$ cat src/rtl/seq_stream_ctrl.sv
// seq_stream_ctrl: frame controller in front of a bit-serial sequence detector.
// Serializes words MSB-first, clears the detector per frame and returns the frame's hit count.
module seq_stream_ctrl #(
    parameter int W       = 8,
    parameter int HIT_LAT = 1,
    parameter int CNT_W   = 4
) (
    input  logic             clk,
    input  logic             rst,
    input  logic [W-1:0]     s_data,
    input  logic             s_last,
    input  logic             s_valid,
    output logic             s_ready,
    output logic             ser_bit,
    output logic             ser_en,
    output logic             det_clr,
    input  logic             det_hit,
    output logic [CNT_W-1:0] res_cnt,
    output logic             res_sat,
    output logic             res_valid,
    input  logic             res_ready,
    output logic             busy
);
    localparam int IDX_W = $clog2(W);
    localparam logic [1:0] DRAIN_INIT = (HIT_LAT > 0) ? 2'(HIT_LAT - 1) : 2'd0;

    typedef enum logic [2:0] {
        ST_IDLE, ST_CLEAR, ST_SHIFT, ST_WAIT, ST_DRAIN, ST_REPORT
    } state_t;

    state_t             state_q, state_d;
    logic [W-1:0]       shreg_q, shreg_d;
    logic               last_q, last_d;
    logic [IDX_W-1:0]   idx_q, idx_d;
    logic [1:0]         drain_q, drain_d;
    logic [CNT_W-1:0]   cnt_q, cnt_d;
    logic               sat_q, sat_d;
    logic               hit_qual;
    logic               bit0;
    logic               load;

    assign bit0 = (idx_q == '0);
    assign load = s_ready && s_valid;

    // det_hit only counts on the cycle that answers a bit actually fed to the detector.
    generate
        if (HIT_LAT == 0) begin : g_no_pipe
            assign hit_qual = ser_en;
        end else begin : g_pipe
            logic [HIT_LAT-1:0] pipe_q, pipe_d;
            always_comb begin
                pipe_d    = pipe_q << 1;
                pipe_d[0] = ser_en;
            end
            always_ff @(posedge clk or posedge rst) begin
                if (rst) pipe_q <= '0;
                else     pipe_q <= pipe_d;
            end
            assign hit_qual = pipe_q[HIT_LAT-1];
        end
    endgenerate

    always_ff @(posedge clk or posedge rst) begin
        if (rst) begin
            state_q <= ST_IDLE;
            shreg_q <= '0;
            last_q  <= 1'b0;
            idx_q   <= '0;
            drain_q <= '0;
            cnt_q   <= '0;
            sat_q   <= 1'b0;
        end else begin
            state_q <= state_d;
            shreg_q <= shreg_d;
            last_q  <= last_d;
            idx_q   <= idx_d;
            drain_q <= drain_d;
            cnt_q   <= cnt_d;
            sat_q   <= sat_d;
        end
    end

    always_comb begin
        state_d = state_q;
        case (state_q)
            ST_IDLE:   if (s_valid) state_d = ST_CLEAR;
            ST_CLEAR:  state_d = ST_SHIFT;
            ST_SHIFT: begin
                if (bit0) begin
                    if (last_q)        state_d = (HIT_LAT == 0) ? ST_REPORT : ST_DRAIN;
                    else if (!s_valid) state_d = ST_WAIT;
                end
            end
            ST_WAIT:   if (s_valid) state_d = ST_SHIFT;
            ST_DRAIN:  if (drain_q == '0) state_d = ST_REPORT;
            ST_REPORT: if (res_ready) state_d = ST_IDLE;
            default:   state_d = ST_IDLE;
        endcase
    end

    always_comb begin
        s_ready   = 1'b0;
        ser_en    = 1'b0;
        ser_bit   = 1'b0;
        det_clr   = 1'b0;
        res_valid = 1'b0;
        busy      = (state_q != ST_IDLE);
        case (state_q)
            ST_IDLE:   s_ready = 1'b1;
            ST_CLEAR:  det_clr = 1'b1;
            ST_SHIFT: begin
                ser_en  = 1'b1;
                ser_bit = shreg_q[W-1];
                s_ready = bit0 && !last_q;
            end
            ST_WAIT:   s_ready = 1'b1;
            ST_REPORT: res_valid = 1'b1;
            default: ;
        endcase
    end

    assign res_cnt = cnt_q;
    assign res_sat = sat_q;

    always_comb begin
        shreg_d = shreg_q;
        last_d  = last_q;
        idx_d   = idx_q;
        drain_d = drain_q;
        cnt_d   = cnt_q;
        sat_d   = sat_q;
        if (load) begin
            shreg_d = s_data;
            last_d  = s_last;
            idx_d   = IDX_W'(W - 1);
        end else if (ser_en) begin
            shreg_d = shreg_q << 1;
            idx_d   = idx_q - 1'b1;
        end
        if (state_q == ST_SHIFT && bit0 && last_q)
            drain_d = DRAIN_INIT;
        else if (state_q == ST_DRAIN)
            drain_d = drain_q - 1'b1;
        if (state_q == ST_CLEAR) begin
            cnt_d = '0;
            sat_d = 1'b0;
        end else if (hit_qual && det_hit) begin
            if (&cnt_q) sat_d = 1'b1;
            else        cnt_d = cnt_q + 1'b1;
        end
    end
endmodule

$ cat config.mk
export PLATFORM = ihp-sg13g2
export DESIGN_NAME = seq_stream_ctrl
export DESIGN_NICKNAME = d
export VERILOG_FILES = /design/src/rtl/seq_stream_ctrl.sv
export SDC_FILE = /design/constraint.sdc
export NUM_CORES = 1
export LEC_CHECK = 0
export BUFFER_PORTS_ARGS = -buffer_cell sg13g2_buf_2
export CAP_MARGIN = 20
export CORE_UTILIZATION = 54
export DETAILED_ROUTE_END_ITERATION = 7
export PLACE_DENSITY_LB_ADDON = 0.25
export SETUP_SLACK_MARGIN = 0.5
export SLEW_MARGIN = 15
export SYNTH_ARGS = -nofsm -noshare
export SYNTH_HDL_FRONTEND = slang
export SYNTH_SLANG_ARGS = --single-unit
$ cat constraint.sdc
create_clock -name clk -period 1.2 [get_ports clk]
set_input_delay 0.06 -clock clk [delete_from_list [all_inputs] [get_ports clk]]
set_output_delay 0.06 -clock clk [all_outputs]
set_load 0.1 [all_outputs]
==> impl_metrics.toml, run 1 <==
[route]
drt_wl_total_mm = 4.011
drc_errors = 0
drt_iter0_markers = 88
drtAntennaViolNets = 0
vias = 990
vias_per_cell = 5.928
dr.pass1.iters = 4
avgRoutedWirePerCell_um = 24.02

[clocking]
cts.sinks = 23
clk_latency_ns = 0.21
clockBufferDepth = 2
cts_tree = "done"
clk_pin_slew_worst_paths_ns = 0.07
htreeDepth = 2
cts_buffers = 5
hold_buffers = 0
cts_root_buf = "buf_2"

[yosys]
synth_top_area_share = 0.5326
avgSynthCellArea_um2 = 19.59
synthTopCellsByArea = "dfrbpq_1 (53%), mux2_1 (13%), a21oi_1 (3.0%), nor3_1 (3.0%), nand2b_1 (2.6%)"
yosysTopAreaCell = "dfrbpq_1"
yosys_warnings = 1
synth_cells = 108
synth_cell_types = 27
syn_nets = 122
synth-seq-cells = 23
netlist_area_um2 = 2116
yosysSeqAreaShare = 0.5326
synth-main-ff-cell = "dfrbpq_1"

[worst_setup_path]
slowest_stage = "dfrbpq_2"
r2r_end = "last_q"
worstSetupPathType = "reg -> reg"
ff2ff_path_depth = 5
worst-path-max-fanout = 4
rrSetupSlack_ns = 0.14
reg2reg_from = "idx_q[2]"
critical_path_required_ns = 1.30
worst-path-stages = 5
max_stage_delay_ns = 0.20
crit_buf_inv = 1
cp-startpoint = "idx_q[2]"
crit_path_end_kind = "flop"
cp.arrival_ns = 1.16
worst_setup_path_start_kind = "flop"
crit_chain = "nor3_2 > a21oi_2 > nor4_2 > buf_1 > mux2_1"
crit_family = "simple AND/OR/NAND/NOR gates"

[floorplan]
core_um2 = 3745
std_cell_rows = 16
die-area_um2 = 9524
fp.dieW_um = 97.59
ios = 25
taps = 0
die_h_um = 97.59
start_util = 0.5649

[sta]
max_slew.worst_pin.slew_ns = 0.2322
grt_setup_unrepaired = "yes"
drv_fanout = 0
finalMaxSlewViolations = 0
setup_violations = 0
max_freq_mhz = 944.8
timing.final.crit_share = 0.8821
fin_crit_ns = 1.058
skew_ns = 0.01174
hold_viol = 0
fin_ws_ns = 0.1415
max_slew_margin = 0.9074
tns_ns = 0

[power_and_ir_drop]
p_per_area_nw_per_um2 = 1522
irDropWorstVdd_mv = 8.459
leakage_nw = 80.94

[final_layout]
finish.net_count = 181
drive_gt1_frac = 0.4970
regArea_um2 = 1143
nFillCells = 124
diodes = 0
syn_to_final_growth_pct = 40.57
finalNonFillerCells = 167
final_cell_mix = "buf_2 (26), buf_1 (17), mux2_1 (15), buf_8 (15), dfrbpq_1 (14)"
multi_input_area_um2 = 994.3
layout_commonest_cell = "buf_2"
final_core_util = 0.7941

[run_status]
status = "completed"

[global_route]
grt_use_total = 0.06044
grt_start_max_net_pins = 9
antenna_found_initial = 0
grt_overflow = 0
grt_pass1_vias = 1007
grt_pass1_wl_mm = 6.098

[placed_design]
dp_hpwl_mm = 2.602
place_congestion = 0.4539
dp_worst_setup_slack_ns = 0.1158
portBuffers = 24
post-place-cells = 139

[job]
maxCapViolations = 0

[worst_hold_path]
hold_depth = 2
hold_end = "last_q"
hold_start = "s_last"
hold_path_class = "in -> reg"
## per-stage QoR
step	cell area, µm²	hold WS, ns	power, mW
global route	2974	0.01033	4.720
global placement	2384	0.2502	3.501
detailed placement	2384	0.2545	3.538
finish	2974	0.04293	4.526
CTS	2847	0.03799	4.324
floorplan	2152	0.1891	3.259
## final cells by class
type / instances / area share
clock inverters: 1 / 0.001830
multi-input cells: 76 / 0.3344
clock buffers: 6 / 0.01769
inverters: 5 / 0.009762
repair buffers: 56 / 0.2520
flip-flops and latches: 23 / 0.3844
## synthesized netlist by cell type, types with 2 or more instances
master and n:
dfrbpq_1 23, mux2_1 15, o21ai_1 3, inv_1 5, nor3_1 7, and2_1 5, nand2b_1 6, nand2_1 3
nor2_1 7, a21oi_1 7, mux2_2 2, or2_1 2, nor2b_1 6, xnor2_1 3, buf_8 2
## worst reg2reg max path, stage by stage, from the launching register on
cell and delay (ns):
dfrbpq_2 0.20, nor3_2 0.12, a21oi_2 0.11, nor4_2 0.19, buf_1 0.16, mux2_1 0.17
## metal layers
layer	share of wire	global-route usage	routed length [µm]
Metal2	0.59	0.1689	2368
Metal3	0.36	0.08006	1461
Metal4	0.045	0.005786	181
Metal5	0	0	0
## state kept, by name, summed over array words and instances, names as in the netlist
| name | count |
|---|---|
| drain_q | 2 |
| idx_q | 3 |
| shreg_q | 8 |
| res_cnt | 4 |
| g_pipe.pipe_q | 1 |
| res_sat | 1 |
| state_q | 3 |
| last_q | 1 |
## kinds of logic (layout without fill, tap and decap cells)
logic type             Yosys count  in the layout  share of synthesized area
multiplexers                    17             17                     0.1475
XOR/XNOR                         3              3                    0.02058
AO/OA/AOI/OAI                   12             12                    0.05487
AND/OR/NAND/NOR                 44             44                     0.1990
buffers and inverters            9             68                    0.04546
flip-flops                      23             23                     0.5326
## timing repair
action,4_1_cts,5_1_grt
setup endpoints to repair,30,33
resized for setup,44,18
pin swaps,9,7
setup buffers,17,4
## how the worst max path moves through the flow
| stage | end | slack (ns) |
|---|---|---|
| 6_report | last_q | 0.14 |
| 5_1_grt | last_q | 0.09 |
| 4_1_cts | shreg_q[4] | 0.19 |
| 3_5_place_dp | shreg_q[3] | 0.12 |
| 3_3_place_gp | shreg_q[4] | 0.15 |
| 2_1_floorplan | last_q | 0.16 |
## power breakdown
group	switching [mW]	internal, mW
clock	0.157	0.0951
sequential	0.166	1.56
combinational	1.26	1.29
No activity file was read; power rests on OpenSTA's default activity.
==> inputs of run 2 (changes only) <==
--- a/config.mk
+++ b/config.mk
@@ -9,9 +9,10 @@
 export CAP_MARGIN = 20
 export CORE_UTILIZATION = 54
 export DETAILED_ROUTE_END_ITERATION = 7
-export PLACE_DENSITY_LB_ADDON = 0.25
+export PLACE_DENSITY = 0.8
 export SETUP_SLACK_MARGIN = 0.5
 export SLEW_MARGIN = 15
 export SYNTH_ARGS = -nofsm -noshare
 export SYNTH_HDL_FRONTEND = slang
 export SYNTH_SLANG_ARGS = --single-unit
+export TNS_END_PERCENT = 50
==> run 2 against run 1 <==
  * Hold slack got worse by 0.0023 ns
  * Count of clock-buffer cells in the layout increased by 1
  * Sequential share of layout area increased by 2.5 points
  * Register-to-register slack got worse by 0.03 ns
  * Final area decreased by 6.0%
  * Maximum frequency decreased by 2.3%
  * Largest cell class unchanged
==> impl_metrics.toml, run 2 (synthesis results as in run 1) <==
[power_and_ir_drop]
clkPwrFrac = 0.062
sequentialPowerShare = 0.393
comb_power_share = 0.545
intPower_mw = 2.772
switchingPower_mw = 1.565
p_per_area_nw_per_um2 = 1552
irDropWorstVdd_mv = 6.988
leakage_nw = 84.55
switching_share = 0.3609

[route]
drc_errors = 0
drt_iter0_markers = 69
vias_per_cell = 5.721
vias = 984
drt_wl_total_mm = 4.086
drtAntennaViolNets = 0
dr.pass1.iters = 4
avgRoutedWirePerCell_um = 23.76

[sta]
max_slew.worst_pin.slew_ns = 0.2412
max_slew_margin = 0.9038
finalMaxSlewViolations = 0
setup_violations = 0
fin_crit_ns = 1.084
tns_ns = 0
grt_setup_unrepaired = "yes"
drv_fanout = 0
skew_ns = 0.01622
timing.final.crit_share = 0.9029
max_freq_mhz = 922.9
hold_viol = 0
fin_ws_ns = 0.1165

[clocking]
clk_pin_slew_worst_paths_ns = 0.08
clk_latency_ns = 0.21
hold_buffers = 0
clockBufferDepth = 2
htreeDepth = 2
cts_tree = "done"
cts_root_buf = "buf_2"
cts.sinks = 23
cts_buffers = 5

[floorplan]
die-area_um2 = 9524
core_um2 = 3745
ios = 25
taps = 0
fp.dieW_um = 97.59
start_util = 0.5649
die_h_um = 97.59
std_cell_rows = 16

[final_layout]
finalNonFillerCells = 172
finish.net_count = 185
largest_reg_flops = 8
layout_commonest_cell = "buf_2"
syn_to_final_growth_pct = 32.08
top_register = "shreg_q"
final_cell_mix = "buf_2 (30), buf_1 (28), mux2_1 (15)"
drive_gt1_frac = 0.3605
diodes = 0

[global_route]
grt_start_max_net_pins = 9
grt_pass1_vias = 935
grt_overflow = 0
grt_use_total = 0.05785
antenna_found_initial = 0
grt_pass1_wl_mm = 5.832

[worst_setup_path]
worst-path-max-fanout = 3
worst_setup_path_start_kind = "flop"
worstSetupPathType = "reg -> reg"
cp.arrival_ns = 1.19
critical_path_required_ns = 1.30
crit_path_end_kind = "flop"

[job]
maxCapViolations = 0

[placed_design]
dp_worst_setup_slack_ns = 0.06831
dp_hpwl_mm = 2.587
place_congestion = 0.4509
post-place-cells = 139
portBuffers = 24

[worst_hold_path]
hold_path_class = "in -> reg"

[run_status]
status = "completed"
## run 2: cell count changes in the layout (fill, tap and decap cells not counted), moves of 3 or more
cell,before,now
nor3_1,1,5
nor2_1,3,6
nor2_2,5,2
buf_8,15,9
buf_4,3,0
buf_2,26,30
nor3_2,7,3
buf_1,17,28
## run 2: routing by layer
metal | wire (µm) | part of all wire | global-route usage
Metal2 | 2380 | 0.58 | 0.1694
Metal3 | 1539 | 0.38 | 0.07501
Metal4 | 166 | 0.041 | 0
Metal5 | 0 | 0 | 0
## run 2: cell type report
class	count	area, µm²
Clock buffer	7	59.88
Clock inverter	1	5.443
Fill cell	151	950.7
Inverter	5	27.22
Multi-Input combinational cell	76	930.8
Sequential cell	23	1143
Timing Repair Buffer	60	627.8
## run 2: through the flow
step | util | hold WS, ns | instance area (µm²) | total power [mW]
4_1_cts | 0.7069 | 0.04029 | 2647 | 4.075
5_1_grt | 0.7461 | 0.01432 | 2794 | 4.537
2_1_floorplan | - | 0.1891 | 2141 | 3.253
6_report | 0.7461 | 0.04064 | 2794 | 4.338
3_5_place_dp | 0.6391 | 0.2511 | 2393 | 3.590
3_3_place_gp | 0.6391 | 0.2501 | 2393 | 3.530
## run 2: critical path, cell delays in order (launching register included)
cell and delay (ns):
dfrbpq_2 0.20, nor3_2 0.11, a21oi_2 0.09, nor4_2 0.16
buf_2 0.12, buf_1 0.07, buf_2 0.08, mux2_1 0.15
## run 2: path summary, 6_finish.rpt
path | startpoint | end | slack, ns | depth (start not counted)
min in group asynchronous | rst | state_q[1] | 0.14 | 2
setup / recovery | idx_q[0] | last_q | 0.12 | 7
max in group asynchronous | rst | state_q[0] | 0.73 | 3
hold reg to reg | res_sat | res_sat | 0.31 | 2
hold / removal | s_last | last_q | 0.04 | 2
setup reg to reg | idx_q[0] | last_q | 0.12 | 7
## run 2: power by group through the flow
stage                     combinational (mW)  sequential (mW)  clock (mW)
after floorplan                         1.28             1.97           0
after global placement                  1.81             1.72           0
after detailed placement                1.86             1.73           0
after CTS                               2.10             1.70       0.271
after global routing                    2.50             1.73       0.301
final                                   2.36             1.71       0.267
## run 2: what timing repair did
item | CTS | global route
cloned | 0 | 0
endpoints found under the setup margin | 30 | 34
pin swaps | 6 | 6
gates resized for setup | 17 | 11
setup buffers | 14 | 11
==> inputs of run 3 (changes only) <==
--- a/config.mk
+++ b/config.mk
@@ -7,9 +7,8 @@
 export LEC_CHECK = 0
 export BUFFER_PORTS_ARGS = -buffer_cell sg13g2_buf_2
 export CAP_MARGIN = 20
-export CORE_UTILIZATION = 54
+export CORE_UTILIZATION = 30
 export DETAILED_ROUTE_END_ITERATION = 7
-export PLACE_DENSITY = 0.8
 export SETUP_SLACK_MARGIN = 0.5
 export SLEW_MARGIN = 15
 export SYNTH_ARGS = -nofsm -noshare
==> run 3 against run 2 <==
  * Setup slack gained 0.068 ns
  * First-iteration DRC count shrank 46%
  * Sequential share of layout area shrank 0.93 points
==> impl_metrics.toml, run 3 (synthesis results as in run 1) <==
[run_status]
status = "completed"

[sta]
drv_fanout = 0
tns_ns = 0
setup_violations = 0
skew_ns = 0.004180
max_freq_mhz = 984.6
hold_viol = 0
timing.final.crit_share = 0.8464
fin_ws_ns = 0.1844
max_slew_margin = 0.9081
fin_crit_ns = 1.016
finalMaxSlewViolations = 0
grt_setup_unrepaired = "yes"
max_slew.worst_pin.slew_ns = 0.2304

[route]
drc_errors = 0
vias_per_cell = 5.623
vias = 911
avgRoutedWirePerCell_um = 24.32
drt_wl_total_mm = 3.940
drt_iter0_markers = 37
dr.pass1.iters = 4
drtAntennaViolNets = 0

[power_and_ir_drop]
p_per_area_nw_per_um2 = 1552
intPower_mw = 2.896
leakage_nw = 258.6
switching_share = 0.3474
comb_power_share = 0.534
clkPwrFrac = 0.078
irDropWorstVdd_mv = 6.244
sequentialPowerShare = 0.389
switchingPower_mw = 1.541

[final_layout]
syn_to_final_growth_pct = 35.16
regArea_um2 = 1143
diodes = 0
final_cell_mix = "buf_1 (20), buf_2 (19), mux2_1 (15)"
layout_commonest_cell = "buf_1"
post-route-cell-area_um2 = 2859
multi_input_area_um2 = 930.8
drive_gt1_frac = 0.3765
largest_reg_flops = 8
top_register = "shreg_q"
finish.net_count = 175
nFillCells = 394

[worst_hold_path]
hold_end = "shreg_q[5]"
hold_start = "s_data[5]"
hold_path_class = "in -> reg"
hold_depth = 2

[clocking]
htreeDepth = 2
clockBufferDepth = 2
hold_buffers = 0
clk_latency_ns = 0.19
cts.sinks = 23
cts_root_buf = "buf_4"
clk_pin_slew_worst_paths_ns = 0.05
cts_buffers = 5
cts_tree = "done"

[worst_setup_path]
worstSetupPathType = "reg -> reg"
rrSetupSlack_ns = 0.18
ff2ff_path_depth = 5
worst-path-max-fanout = 8
r2r_end = "shreg_q[4]"
cp.arrival_ns = 1.09
critical_path_required_ns = 1.28
reg2reg_from = "idx_q[0]"
worst_setup_path_start_kind = "flop"
crit_path_end_kind = "flop"
cp-startpoint = "idx_q[0]"

[placed_design]
place_congestion = 0.4381
place_area_um2 = 2439
dp_hpwl_mm = 2.775
dp_worst_setup_slack_ns = 0.08813
portBuffers = 24

[floorplan]
core_um2 = 6630
die_h_um = 119.0
taps = 0
start_util = 0.3191
std_cell_rows = 21
fp.dieW_um = 119.0
die-area_um2 = 14160
ios = 25

[global_route]
grt_pass1_vias = 999
grt_pass1_wl_mm = 6.148
grt_use_total = 0.03966
grt_overflow = 0
antenna_found_initial = 0
grt_start_max_net_pins = 9

[job]
maxCapViolations = 0
## run 3: power by group through the flow
stage | clock network, mW | registers (mW) | logic, mW
2_1_floorplan | 0 | 1.97 | 1.28
3_3_place_gp | 0 | 1.71 | 1.94
3_5_place_dp | 0 | 1.73 | 1.96
4_1_cts | 0.356 | 1.72 | 2.24
5_1_grt | 0.390 | 1.75 | 2.50
6_report | 0.345 | 1.72 | 2.37
## run 3: stage by stage
step	hold slack, ns	total power, mW	utilization	instances
2_1_floorplan	0.1891	3.253	-	108
3_3_place_gp	0.2491	3.649	0.3678	141
3_5_place_dp	0.2512	3.683	0.3678	141
4_1_cts	0.04828	4.317	0.4154	160
5_1_grt	0.04023	4.647	0.4313	162
6_report	0.05622	4.437	0.4313	162
## run 3: timing repair
item                                    in CTS  in global routing
endpoints found under the setup margin      29                 31
setup buffers                               11                  2
resized for setup                           26                  9
pin swaps                                    6                  4
## run 3: how the worst max path moves through the flow
| stage | to | slack, ns | cells past startpoint |
|---|---|---|---|
| floorplan | last_q | 0.16 | 5 |
| global placement | shreg_q[3] | 0.14 | 5 |
| detailed placement | shreg_q[4] | 0.09 | 5 |
| CTS | shreg_q[4] | 0.18 | 5 |
| global route | shreg_q[4] | 0.11 | 5 |
| finish | shreg_q[4] | 0.18 | 5 |
## run 3: worst max-delay path, cell delays in order, from the launching register on
cell	delay [ns]
dfrbpq_2	0.19
nor3_2	0.12
a21oi_2	0.09
nor4_2	0.18
buf_8	0.14
mux2_2	0.18
## run 3: layout make-up
type / instances / share of cell area
sequential: 23 / 0.3997
clock buffer: 7 / 0.03046
clock inverter: 1 / 0.001904
multi-input combinational: 76 / 0.3255
inverter: 5 / 0.009518
timing repair buffer: 50 / 0.2329
## run 3: routing by layer
metal	vias to the layer above	track usage	wire length, µm
Metal5	-	0	0
Metal1	493	-	-
Metal4	0	0	70
Metal2	398	0.1034	2290
Metal3	20	0.06048	1579
